File: config.mk
export PLATFORM = ihp-sg13g2
export DESIGN_NAME = maybe_word_packer_flat
export DESIGN_NICKNAME = d
export VERILOG_FILES = /design/src/rtl/maybe_word_packer_if.sv /design/src/rtl/maybe_word_packer.sv /design/src/flat_wrapper.sv
export SDC_FILE = /design/constraint.sdc
export NUM_CORES = 1
export LEC_CHECK = 0
export ABC_AREA = 1
export BUFFER_PORTS_ARGS = -buffer_cell sg13g2_buf_1
export CAP_MARGIN = 20
export CORE_MARGIN = 22
export CORE_UTILIZATION = 59
export CTS_CLUSTER_SIZE = 6
export DETAILED_ROUTE_END_ITERATION = 6
export PLACE_DENSITY_LB_ADDON = 0.2
export SYNTH_ARGS = -nofsm -noshare
export SYNTH_HDL_FRONTEND = slang
export SYNTH_SLANG_ARGS = --single-unit
File: constraint.sdc
create_clock -name clk -period 1 [get_ports clk]
set_input_delay 0 -clock clk [delete_from_list [all_inputs] [get_ports clk]]
set_output_delay 0 -clock clk [all_outputs]
set_load 0.02 [all_outputs]
File: src/rtl/maybe_word_packer_if.sv
// Bundle of the Maybe byte stream input, downstream ready, and the packed-word outputs.
// The master drives the stream and ready; the slave (the packer) returns word, gap and overflow.
interface maybe_word_packer_if;
    logic        __in0;
    logic [7:0]  __in1;
    logic        __in2;
    logic        __out0;
    logic [15:0] __out1;
    logic [7:0]  __out2;
    logic        __out3;

    modport master (
        output __in0, __in1, __in2,
        input  __out0, __out1, __out2, __out3
    );

    modport slave (
        input  __in0, __in1, __in2,
        output __out0, __out1, __out2, __out3
    );
endinterface

File: src/rtl/maybe_word_packer.sv
// Packs pairs of Just bytes big-endian into 16-bit words, queued in a 4-deep FIFO,
// and tracks the current Nothing run length plus a sticky dropped-word flag.
module maybe_word_packer (
    input  logic                 clk,
    input  logic                 rst,
    maybe_word_packer_if.slave   bus
);
    localparam int DEPTH = 4;

    typedef enum logic {
        EMPTY = 1'b0,
        HALF  = 1'b1
    } pack_state_t;

    pack_state_t state;
    logic [7:0]  hi;
    logic [15:0] mem [DEPTH];
    logic [1:0]  rd_ptr;
    logic [1:0]  wr_ptr;
    logic [2:0]  count;
    logic [7:0]  gap;
    logic        ovf;

    logic        pop;
    logic        push;
    logic        full;
    logic        accept;
    logic        drop;

    function automatic logic [7:0] sat_inc(input logic [7:0] v);
        return (v == 8'hFF) ? v : v + 8'd1;
    endfunction

    function automatic logic [2:0] next_count(input logic [2:0] c, input logic in, input logic out);
        return c + {2'b00, in} - {2'b00, out};
    endfunction

    // A full FIFO still takes the new word when the head leaves on the same edge.
    always_comb begin
        pop    = (count != 3'd0) && bus.__in2;
        push   = bus.__in0 && (state == HALF);
        full   = (count == 3'(DEPTH));
        accept = push && (!full || pop);
        drop   = push && full && !pop;
    end

    always_ff @(posedge clk) begin
        if (rst) begin
            state  <= EMPTY;
            rd_ptr <= 2'd0;
            wr_ptr <= 2'd0;
            count  <= 3'd0;
            gap    <= 8'h00;
            ovf    <= 1'b0;
        end else begin
            if (bus.__in0) begin
                state <= (state == EMPTY) ? HALF : EMPTY;
                gap   <= 8'h00;
            end else begin
                gap   <= sat_inc(gap);
            end
            if (accept)
                wr_ptr <= wr_ptr + 2'd1;
            if (pop)
                rd_ptr <= rd_ptr + 2'd1;
            count <= next_count(count, accept, pop);
            if (drop)
                ovf <= 1'b1;
        end
    end

    // Data path: pending high byte and FIFO storage carry no reset.
    always_ff @(posedge clk) begin
        if (bus.__in0 && state == EMPTY)
            hi <= bus.__in1;
        if (accept && !rst)
            mem[wr_ptr] <= {hi, bus.__in1};
    end

    assign bus.__out0 = (count != 3'd0);
    assign bus.__out1 = (count != 3'd0) ? mem[rd_ptr] : 16'h0000;
    assign bus.__out2 = gap;
    assign bus.__out3 = ovf;
endmodule

File: src/flat_wrapper.sv
// flat-port wrapper written by rule: the top's interface ports become plain ports
module maybe_word_packer_flat 
  (clk, rst, bus___in0, bus___in1, bus___in2, bus___out0, bus___out1, bus___out2, bus___out3);
  maybe_word_packer_if bus_i ();
  input  logic clk;
  input  logic rst;
  input wire logic [$bits(bus_i.__in0)-1:0] bus___in0;
  input wire logic [$bits(bus_i.__in1)-1:0] bus___in1;
  input wire logic [$bits(bus_i.__in2)-1:0] bus___in2;
  output wire logic [$bits(bus_i.__out0)-1:0] bus___out0;
  output wire logic [$bits(bus_i.__out1)-1:0] bus___out1;
  output wire logic [$bits(bus_i.__out2)-1:0] bus___out2;
  output wire logic [$bits(bus_i.__out3)-1:0] bus___out3;
  assign bus_i.__in0 = bus___in0;
  assign bus_i.__in1 = bus___in1;
  assign bus_i.__in2 = bus___in2;
  assign bus___out0 = bus_i.__out0;
  assign bus___out1 = bus_i.__out1;
  assign bus___out2 = bus_i.__out2;
  assign bus___out3 = bus_i.__out3;
  maybe_word_packer u_core (.clk(clk), .rst(rst), .bus(bus_i));
endmodule
==> results of run 1 <==
==> sequential cells by signal (all words and copies together), names as in the netlist, named ones only <==
name / count
u_core.bus.__out2: 8
u_core.rd_ptr: 2
u_core.bus.__out3: 1
u_core.wr_ptr: 2
u_core.hi: 8
u_core.count: 3
u_core.mem: 64
u_core.state: 1
==> worst max path at each step <==
| stage | endpoint | slack (ns) | cells after the start |
|---|---|---|---|
| after global routing | bus___out1[5] | -0.32 | 6 |
| after CTS | bus___out1[6] | -0.12 | 7 |
| after floorplan | u_core.count[1]$_SDFF_PP0_ | 0.007 | 9 |
| after global placement | u_core.count[1]$_SDFF_PP0_ | -0.005 | 10 |
| final | bus___out1[5] | -0.23 | 6 |
| after detailed placement | u_core.count[1]$_SDFF_PP0_ | -0.16 | 10 |
==> cells in the mapped netlist <==
cell type	instances
nor2_1	6
inv_2	2
tiehi	1
xor2_1	1
nand3_1	23
nand4_1	3
nand2b_1	34
nand2_1	83
nor2_2	3
nor2b_2	1
buf_2	8
nor2b_1	3
nand2_2	4
nor3_2	1
o21ai_1	92
inv_1	52
a21oi_2	1
xnor2_1	4
dfrbpq_1	91
a21oi_1	43
nor3_1	4
buf_4	6
buf_1	13
==> worst register-to-register path, stage delays in order (launching register included) <==
cell      delay [ns]
dfrbpq_1        0.19
nand2_2         0.06
a21oi_2         0.10
buf_1           0.10
nand4_1         0.20
buf_4           0.17
buf_8           0.09
o21ai_1         0.13
==> metrics by stage <==
stage               hold WS, ns  worst slack, ns
finish                   0.0794           -0.233
global route             0.0696           -0.315
CTS                      0.0382           -0.115
detailed placement        0.267           -0.160
global placement          0.252         -0.00466
floorplan                 0.116          0.00726
==> cells in the final DEF, fill, tap and decap left out <==
cell	count
nor2b_1	1
nor2_1	4
nor2_2	5
buf_4	5
a21oi_1	15
dfrbpq_1	87
xor2_1	1
inv_4	4
inv_2	4
dlygate4sd3_1	10
tiehi	91
nor3_2	4
nand2_1	60
nor2b_2	3
nand2b_1	33
nand3_1	23
dfrbpq_2	4
o21ai_1	92
buf_8	65
xnor2_1	4
a21oi_2	29
buf_2	13
nor3_1	1
buf_16	12
buf_1	51
nand2_2	27
nand2b_2	1
inv_1	51
nand4_1	3
==> cell type report <==
type	instances	area, sq um	area share
flip-flops and latches	91	4470	0.398
clock buffers	17	392	0.0349
repair buffers	139	2410	0.215
tie cells	91	660	0.0588
multi-input cells	306	2950	0.263
clock inverters	5	27.2	0.00242
inverters	54	323	0.0288
==> kinds of logic after synthesis <==
logic type	Yosys count	synth area share
buffers and inverters	81	0.0717
xor gates and xnor gates	5	0.00943
other	1	0.000943
and+or+nand+nor	165	0.177
AOI/OAI and AO/OA	136	0.161
DFF	91	0.579
==> where the power goes <==
group          switching [W]  internal, W
combinational        0.00139      0.00148
clock               0.000941      0.00122
sequential          0.000193      0.00554
total                0.00253      0.00824
==> layer usage <==
| metal | up-vias | wire, um | part of all wire |
|---|---|---|---|
| Metal4 | 3 | 1970 | 0.10 |
| Metal5 | - | 16 | 0.00081 |
| Metal1 | 1992 | - | - |
| Metal3 | 279 | 6990 | 0.36 |
| Metal2 | 2031 | 10700 | 0.54 |
==> timing repair <==
action / 4_1_cts / 5_1_grt
resized for setup: 122 / 75
hold endpoints to repair: 45 / 0
pin swaps: 22 / 25
setup endpoints to repair: 51 / 99
setup buffers: 25 / 12
hold buffers: 10 / 0
==> summary.txt, run 1 <==
Timing
  – Setup TNS: -7.74 ns
  – Worst slew pin tran: 0.231 ns
  – Final Max Slew Viols: 0
  – Period utilisation layout: 1.23
  – Post-route minimum period: 1.23 ns
  – Max-fanout violation count: 1
  – RSZ-0062 raised after global routing: yes
  – Final Skew: 0.00417 ns
  – Fmax: 811 MHz
  – Endpoints failing hold: 0
  – Final setup fails: 95
  – Worst slew margin: 0.908
  – Final worst slack: -0.233 ns

Logic synthesis
  – Top cell type's share of synthesized area: 0.579
  – Sequential share of the synthesized area: 0.579
  – Cells after Synth: 479
  – Netlist Area Pre-Place: 7690 sq um
  – Leading area contributor after synthesis: dfrbpq_1
  – Avg Inst Size Synth: 16.1 sq um
  – Number of synthesized register bits: 91
  – Synth area leaders: dfrbpq_1 58%, o21ai_1 11%, nand2_1 7.8%, a21oi_1 5.1%, nand2b_1 4.0%
  – Yosys warnings: 1
  – Netlist cell types: 23

Clock network
  – Clock root buffer: buf_4
  – Sink Count: 91
  – Worst-skew pair later-pin latency: 0.34 ns
  – Clk buf depth: 2
  – CTS tree: built
  – Clock buffer count from CTS: 17
  – CTS HTree Levels: 4
  – Clk slew on worst S/H paths: 0.03 ns

Layout
  – Non-Filler Instances: 703
  – Area added between synthesis and finish: 46.0%
  – Share of post-route cells with drive strength above 1: 0.250
  – Diode count: 0
  – Final Cell Area: 11200 sq um
  – Fillcell total: 368
  – Fin util: 0.871
  – Final net count: 712

Place
  – Port Buffers: 37
  – Post-DP HPWL: 10.6 mm
  – Placed Instances: 640
  – DP Area: 9000 sq um
  – Final estimated routing congestion in global placement: 0.501

Global routing
  – Grt Metal3 use: 0.117
  – Vias in the first global route: 3825
  – GRT Overall Usage: 0.0901
  – Grt Metal2 use: 0.259
  – Total gr overflow: 0
  – Largest net degree at the start of global routing: 17
  – GR peak layer: Metal2
  – First-pass GRT wire length: 24.8 mm
  – Metal4 Use GR: 0.00169
  – Initial antenna violation count: 0

Worst setup path
  – Crit path max fanout: 7
  – R2R Path Start: u_core.state$_SDFFE_PP0P_
  – WP data required: 1.00 ns
  – Critical path, cell by cell: inv_4 -> buf_16 -> buf_1 -> o21ai_1 -> a21oi_2 -> buf_8
  – RR Endpoint: u_core.mem[1][9]$_DFFE_PP_
  – Max incr delay on CP: 0.21 ns
  – Slowest cell on the critical path: dfrbpq_2
  – CP bufs+invs: 4
  – Worst R2R Setup Slack: -0.19 ns
  – Critical path type: flip-flop to output pin
  – Worst reg-to-reg path cell count: 7
  – Endpoint class of the critical path: output pin
  – CP Launch Type: flip-flop
  – Critical path data arrival time: 1.23 ns
  – Delay-heaviest family, CP: buffers and inverters

Drt
  – First drt pass iteration count: 5
  – Initial drt markers: 379
  – DRC viols: 0
  – Via count of the routed design: 4305
  – Vias per cell: 6.12
  – Routed WL: 19.6 mm
  – Post-route ant nets: 0
  – Routed WL per cell: 27.9 um

Min path
  – Min-Delay Path Class: input pin to flip-flop
  – Hold depth: 6
  – Min-delay src: bus___in2
  – Hold path endpoint: u_core.bus.__out3$_SDFFE_PP0P_

Die
  – Core ar.: 12900 sq um
  – # rows: 30
  – N_taps: 0
  – Die extent in x: 158 um
  – Die area: 25000 sq um
  – Initial Util: 0.596
  – Io pins: 38
  – Die Y-Extent: 158 um

Outcome
  – Status: finished, violations left
  – Failing checks: max-fanout violations, negative setup slack

Job
  – Max-Cap Viols: 0

Power
  – LEAKAGE: 221 nW
  – Pwr per Cell Area: 959 nW/um^2
  – VDD IR-drop max: 0.0146 V
  – Design Power: 0.0108 W
No activity file was read; power rests on OpenSTA's default activity.
==> run 2, diff against run 1 <==
Clock period 1 ns to 1.3 ns, I/O delays scaled along.
==> run 2 against run 1 <==
The run ends with max-fanout violations unresolved. Hold slack better by 0.21 ns. Combinational power fell by 58%. Cell area decreased by 16%. Via count down 18%. Wire length fell by 31%. Register-to-register slack gained 0.28 ns. Sequential share of layout area rose by 7.6 points. Final cell count down 5.8%. Highest routed layer is now Metal4. Global-route usage is 1.4 points lower. Power down 33%. Non-clock buffer count down 41. Flip-flop and latch count stayed put.
==> summary.txt, run 2 (same netlist as run 1, synthesis figures left out) <==
Power
  – Pwr per Cell Area: 765 nW/um^2
  – NetSw: 0.00155 W
  – VDD IR-drop max: 0.0153 V
  – Combinational power share: 0.167
  – Clock share of power: 0.226
  – Reg power frac: 0.607
  – Internal: 0.00566 W
  – Net Sw Frac: 0.215
  – LEAKAGE: 262 nW

Timing
  – Fmax: 829 MHz
  – Worst slew pin tran: 0.220 ns
  – RSZ-0062 raised after global routing: no
  – Final worst slack: 0.0940 ns
  – Hold_ws: 0.287 ns
  – Worst slew margin: 0.912
  – Endpoints failing hold: 0
  – Max-fanout violation count: 1
  – Period utilisation layout: 0.928
  – Final Max Slew Viols: 0
  – Final Skew: 0.00417 ns
  – Setup TNS: 0 ns
  – Final setup fails: 0
  – Post-route minimum period: 1.21 ns

Clock network
  – CTS tree: built
  – Worst-skew pair later-pin latency: 0.33 ns
  – Sink Count: 91
  – Clock root buffer: buf_4
  – Clk slew on worst S/H paths: 0.04 ns
  – CTS HTree Levels: 4
  – Clk buf depth: 2
  – Clock buffer count from CTS: 17

Die
  – # rows: 30
  – Die Y-Extent: 158 um
  – N_taps: 0
  – Initial Util: 0.596
  – Die area: 25000 sq um
  – Core ar.: 12900 sq um
  – Die extent in x: 158 um
  – Io pins: 38

Place
  – Post-DP HPWL: 10.2 mm
  – Dpl ws: 0.0913 ns
  – Final estimated routing congestion in global placement: 0.498
  – Port Buffers: 37

Drt
  – DRC viols: 0
  – Routed WL: 13.5 mm
  – Routed WL per cell: 20.4 um
  – Initial drt markers: 188
  – Vias per cell: 5.33
  – First drt pass iteration count: 4
  – Post-route ant nets: 0
  – Via count of the routed design: 3528

Min path
  – Min-Delay Path Class: flip-flop to flip-flop
  – Min-delay src: u_core.mem[1][3]$_DFFE_PP_

Layout
  – Multi-input logic area: 2690 sq um
  – Area added between synthesis and finish: 22.5%
  – Final net count: 671
  – Largest register FFs: 64
  – Fin util: 0.731
  – Share of post-route cells with drive strength above 1: 0.0937
  – Leading cell type in the layout, fill and taps excluded: o21ai_1
  – Fillcell total: 616
  – Diode count: 0
  – Most frequent cells in the layout: 92 x o21ai_1, 91 x tiehi, 90 x dfrbpq_1
  – FF/Latch Area: 4460 sq um
  – Top reg by flops: u_core.mem

Global routing
  – Total gr overflow: 0
  – Largest net degree at the start of global routing: 17
  – First-pass GRT wire length: 21.4 mm
  – Vias in the first global route: 3525
  – GRT Overall Usage: 0.0759
  – Initial antenna violation count: 0

Worst setup path
  – Crit path max fanout: 8
  – Endpoint class of the critical path: output pin
  – Critical path data arrival time: 1.21 ns
  – WP data required: 1.30 ns
  – Critical path type: flip-flop to output pin
  – CP Launch Type: flip-flop
  – Origin of the worst setup path: u_core.count[1]$_SDFF_PP0_
  – R2R Path Start: u_core.count[1]$_SDFF_PP0_

Outcome
  – Status: finished, violations left
  – Failing checks: max-fanout violations

Job
  – Max-Cap Viols: 0
run 2: power groups by stage:
stage | registers (W) | logic, W | clock network [W]
floorplan | 0.00437 | 0.000789 | 0
global placement | 0.00440 | 0.00109 | 0
detailed placement | 0.00442 | 0.00112 | 0
CTS | 0.00438 | 0.00115 | 0.00166
global route | 0.00440 | 0.00135 | 0.00176
finish | 0.00438 | 0.00120 | 0.00163
run 2: final timing paths:
| kind | to | slack [ns] | cells past startpoint |
|---|---|---|---|
| setup / recovery | bus___out1[1] | 0.09 | 6 |
| hold / removal | u_core.mem[1][3]$_DFFE_PP_ | 0.29 | 2 |
| setup reg to reg | u_core.mem[2][7]$_DFFE_PP_ | 0.09 | 8 |
| hold reg to reg | u_core.mem[1][3]$_DFFE_PP_ | 0.29 | 2 |
run 2: critical path, cell delays in order (launching register included):
cell and delay (ns):
dfrbpq_1 0.21, nor2_2 0.12, nand2_2 0.12, inv_2 0.09, buf_2 0.17, a21oi_1 0.06, buf_1 0.12
run 2: final cells by class:
| type | instances | area share |
|---|---|---|
| clock buffer | 17 | 0.0416 |
| multi-input combinational | 306 | 0.285 |
| timing repair buffer | 98 | 0.0953 |
| tie | 91 | 0.0701 |
| sequential | 91 | 0.473 |
| inverter | 54 | 0.0320 |
| clock inverter | 5 | 0.00289 |
run 2: what timing repair did:
item	in CTS	in global routing
setup buffers	0	3
hold endpoints to repair	47	0
hold buffers	11	0
pin swaps	0	2
endpoints found under the setup margin	13	23
resized for setup	4	24
run 2: metrics by stage:
stage | power [W] | instance area [sq um] | cells
6_report | 0.00721 | 9420 | 662
2_1_floorplan | 0.00516 | 8350 | 569
4_1_cts | 0.00719 | 9340 | 659
5_1_grt | 0.00751 | 9420 | 662
3_5_place_dp | 0.00554 | 8740 | 626
3_3_place_gp | 0.00549 | 8740 | 626
run 2: metal layers:
| metal | track usage | wire length [um] |
|---|---|---|
| Metal2 | 0.207 | 7840 |
| Metal3 | 0.109 | 5280 |
| Metal4 | 0 | 388 |
| Metal5 | 0 | 0 |
==> run 3, diff against run 2 <==
Settings changed: ABC_AREA 1 to not set, CORE_UTILIZATION 59 to 58.
==> run 3 against run 2 <==
The run still ends with max-fanout violations unresolved. Clock-buffer cell count unchanged. Critical path depth is 1 lower. Synthesized cell count shrank 40%. Non-clock buffer count down 29. Largest cell class unchanged. Final cell count is 31% lower. Largest power group unchanged. Wire length is 17% lower. Power is 8.1% lower. Combinational power is 50% lower.
==> summary.txt, run 3 <==
Layout
  – Final net count: 463
  – Diode count: 0
  – Final Cell Area: 9000 sq um
  – Largest register FFs: 64
  – Share of post-route cells with drive strength above 1: 0.104
  – Multi-input logic area: 2810 sq um
  – FF/Latch Area: 4460 sq um
  – Most frequent cells in the layout: 91 x tiehi, 90 x dfrbpq_1, 56 x mux2_1
  – Leading cell type in the layout, fill and taps excluded: tiehi
  – Fillcell total: 511
  – Area added between synthesis and finish: 20.6%
  – Top reg by flops: u_core.mem

Logic synthesis
  – Synth area leaders: dfrbpq_1 60%, mux2_1 14%, mux4_1 8.2%, mux2_2 4.3%, and2_1 2.2%
  – Ys flop type: dfrbpq_1
  – Number of synthesized register bits: 91
  – Leading area contributor after synthesis: dfrbpq_1
  – Cells after Synth: 288
  – Yosys warnings: 1
  – Netlist cell types: 33
  – Top cell type's share of synthesized area: 0.597
  – Avg Inst Size Synth: 25.9 sq um
  – Sequential share of the synthesized area: 0.597
  – Count leader, synth: dfrbpq_1
  – Commonest cells post-synth: 91 x dfrbpq_1, 56 x mux2_1, 18 x and2_1
  – Netlist Area Pre-Place: 7460 sq um

Die
  – Io pins: 38
  – N_taps: 0
  – Die extent in x: 157 um
  – Die Y-Extent: 157 um
  – Die area: 24800 sq um
  – Initial Util: 0.601
  – # rows: 29
  – Core ar.: 12400 sq um

Job
  – Max-Cap Viols: 0

Timing
  – Final setup fails: 0
  – Fmax: 823 MHz
  – Worst slew pin tran: 0.297 ns
  – Final Max Slew Viols: 0
  – Period utilisation layout: 0.935
  – Worst slew margin: 0.882
  – RSZ-0062 raised after global routing: yes
  – Endpoints failing hold: 0
  – Final Skew: 0.00452 ns
  – Max-fanout violation count: 1
  – Hold_ws: 0.0398 ns
  – Final worst slack: 0.0844 ns
  – Post-route minimum period: 1.22 ns

Worst setup path
  – Critical path data arrival time: 1.43 ns
  – WP data required: 1.52 ns
  – Crit path max fanout: 7
  – Origin of the worst setup path: u_core.state$_SDFFE_PP0P_
  – Endpoint class of the critical path: flip-flop
  – Critical path type: flip-flop to flip-flop
  – Worst reg-to-reg path cell count: 5
  – R2R Path Start: u_core.state$_SDFFE_PP0P_
  – CP Launch Type: flip-flop

Global routing
  – Total gr overflow: 0
  – GR peak layer: Metal2
  – GRT Overall Usage: 0.0672
  – Vias in the first global route: 2738
  – Initial antenna violation count: 0
  – Metal4 Use GR: 0
  – First-pass GRT wire length: 18.1 mm
  – Grt Metal2 use: 0.173
  – Largest net degree at the start of global routing: 17
  – Grt Metal3 use: 0.104

Power
  – NetSw: 0.00102 W
  – LEAKAGE: 275 nW
  – Internal: 0.00560 W
  – Net Sw Frac: 0.155
  – Pwr per Cell Area: 736 nW/um^2
  – Reg power frac: 0.667
  – Clock share of power: 0.244
  – Combinational power share: 0.090
  – VDD IR-drop max: 0.00597 V

Drt
  – DRC viols: 0
  – Routed WL: 11.2 mm
  – Vias per cell: 5.42
  – DR WL Metal3: 4.97 mm
  – Metal4 wire len: 139 um
  – Routed WL per cell: 24.7 um
  – Post-route ant nets: 0
  – Initial drt markers: 84
  – Via count of the routed design: 2460
  – First drt pass iteration count: 4
  – Wl on Metal2: 6.12 mm

Outcome
  – Failing checks: max-fanout violations
  – Status: finished, violations left

Place
  – Post-DP HPWL: 8.22 mm
  – Dpl ws: 0.0883 ns
  – Final estimated routing congestion in global placement: 0.477
  – Port Buffers: 37
  – DP Area: 8390 sq um

Clock network
  – Clk slew on worst S/H paths: 0.03 ns
  – CTS HTree Levels: 4
  – Clock root buffer: buf_4
  – Sink Count: 91
  – CTS tree: built
  – Clock buffer count from CTS: 17
  – Postcts setup bufs: 0
  – Worst-skew pair later-pin latency: 0.34 ns
  – Clk buf depth: 2

Min path
  – Hold depth: 4
  – Min-Delay Path Class: input pin to flip-flop
  – Min-delay src: bus___in2
-- run 3: cell count changes after synthesis, sizes merged, moves of 16 or more --
cell    change
o21ai      -90
mux2       +72
a21oi      -35
inv        -50
mux4       +16
and2       +19
nand2      -82
nand2b     -32
-- run 3: area by class of cell --
cell class / instances / share of cell area
clock buffers: 17 / 0.0435
clock inverters: 5 / 0.00302
inverters: 4 / 0.00242
multi-input cells: 177 / 0.312
flip-flops and latches: 91 / 0.495
tie cells: 91 / 0.0734
repair buffers: 69 / 0.0703
-- run 3: critical path, cell delays in order (launching register included) --
cell	delay [ns]
dfrbpq_1	0.21
nand2_2	0.11
a21oi_1	0.15
nand4_1	0.22
buf_1	0.23
mux2_1	0.18
-- run 3: cell families after synthesis --
family	after synthesis	share of synthesized area
buffers and inverters	19	0.0255
and+or+nand+nor	71	0.0885
muxes	88	0.261
xor gates and xnor gates	6	0.0117
AOI/OAI and AO/OA	12	0.0153
DFF	91	0.597
other	1	0.000973
-- run 3: final timing paths --
check                              endpoint  slack [ns]
max              u_core.mem[3][4]$_DFFE_PP_        0.08
min              u_core.count[1]$_SDFF_PP0_        0.04
max reg2reg      u_core.mem[3][4]$_DFFE_PP_        0.08
min reg2reg  u_core.bus.__out3$_SDFFE_PP0P_        0.29
-- run 3: stage by stage --
stage | util | setup TNS (ns) | power [W] | instances
floorplan | - | 0 | 0.00488 | 378
global placement | 0.676 | 0 | 0.00501 | 422
detailed placement | 0.676 | 0 | 0.00503 | 422
CTS | 0.723 | -0.272 | 0.00667 | 454
global route | 0.725 | -0.353 | 0.00685 | 454
finish | 0.725 | 0 | 0.00663 | 454
-- run 3: metal layers --
layer | part of all wire | vias up
Metal4 | 0.012 | 0
Metal5 | 0 | -
Metal3 | 0.44 | 22
Metal2 | 0.55 | 1077
Metal1 | - | 1361
-- run 3: timing repair --
action,4_1_cts,5_1_grt
hold endpoints to repair,44,0
setup endpoints to repair,11,28
hold buffers,10,0
pin swaps,0,0
resized for setup,0,6
-- run 3: power groups by stage --
stage / clock [W] / sequential, W / combinational, W
after floorplan: 0 / 0.00440 / 0.000477
after global placement: 0 / 0.00445 / 0.000562
after detailed placement: 0 / 0.00446 / 0.000572
after CTS: 0.00165 / 0.00442 / 0.000600
after global routing: 0.00175 / 0.00445 / 0.000655
final: 0.00161 / 0.00442 / 0.000596
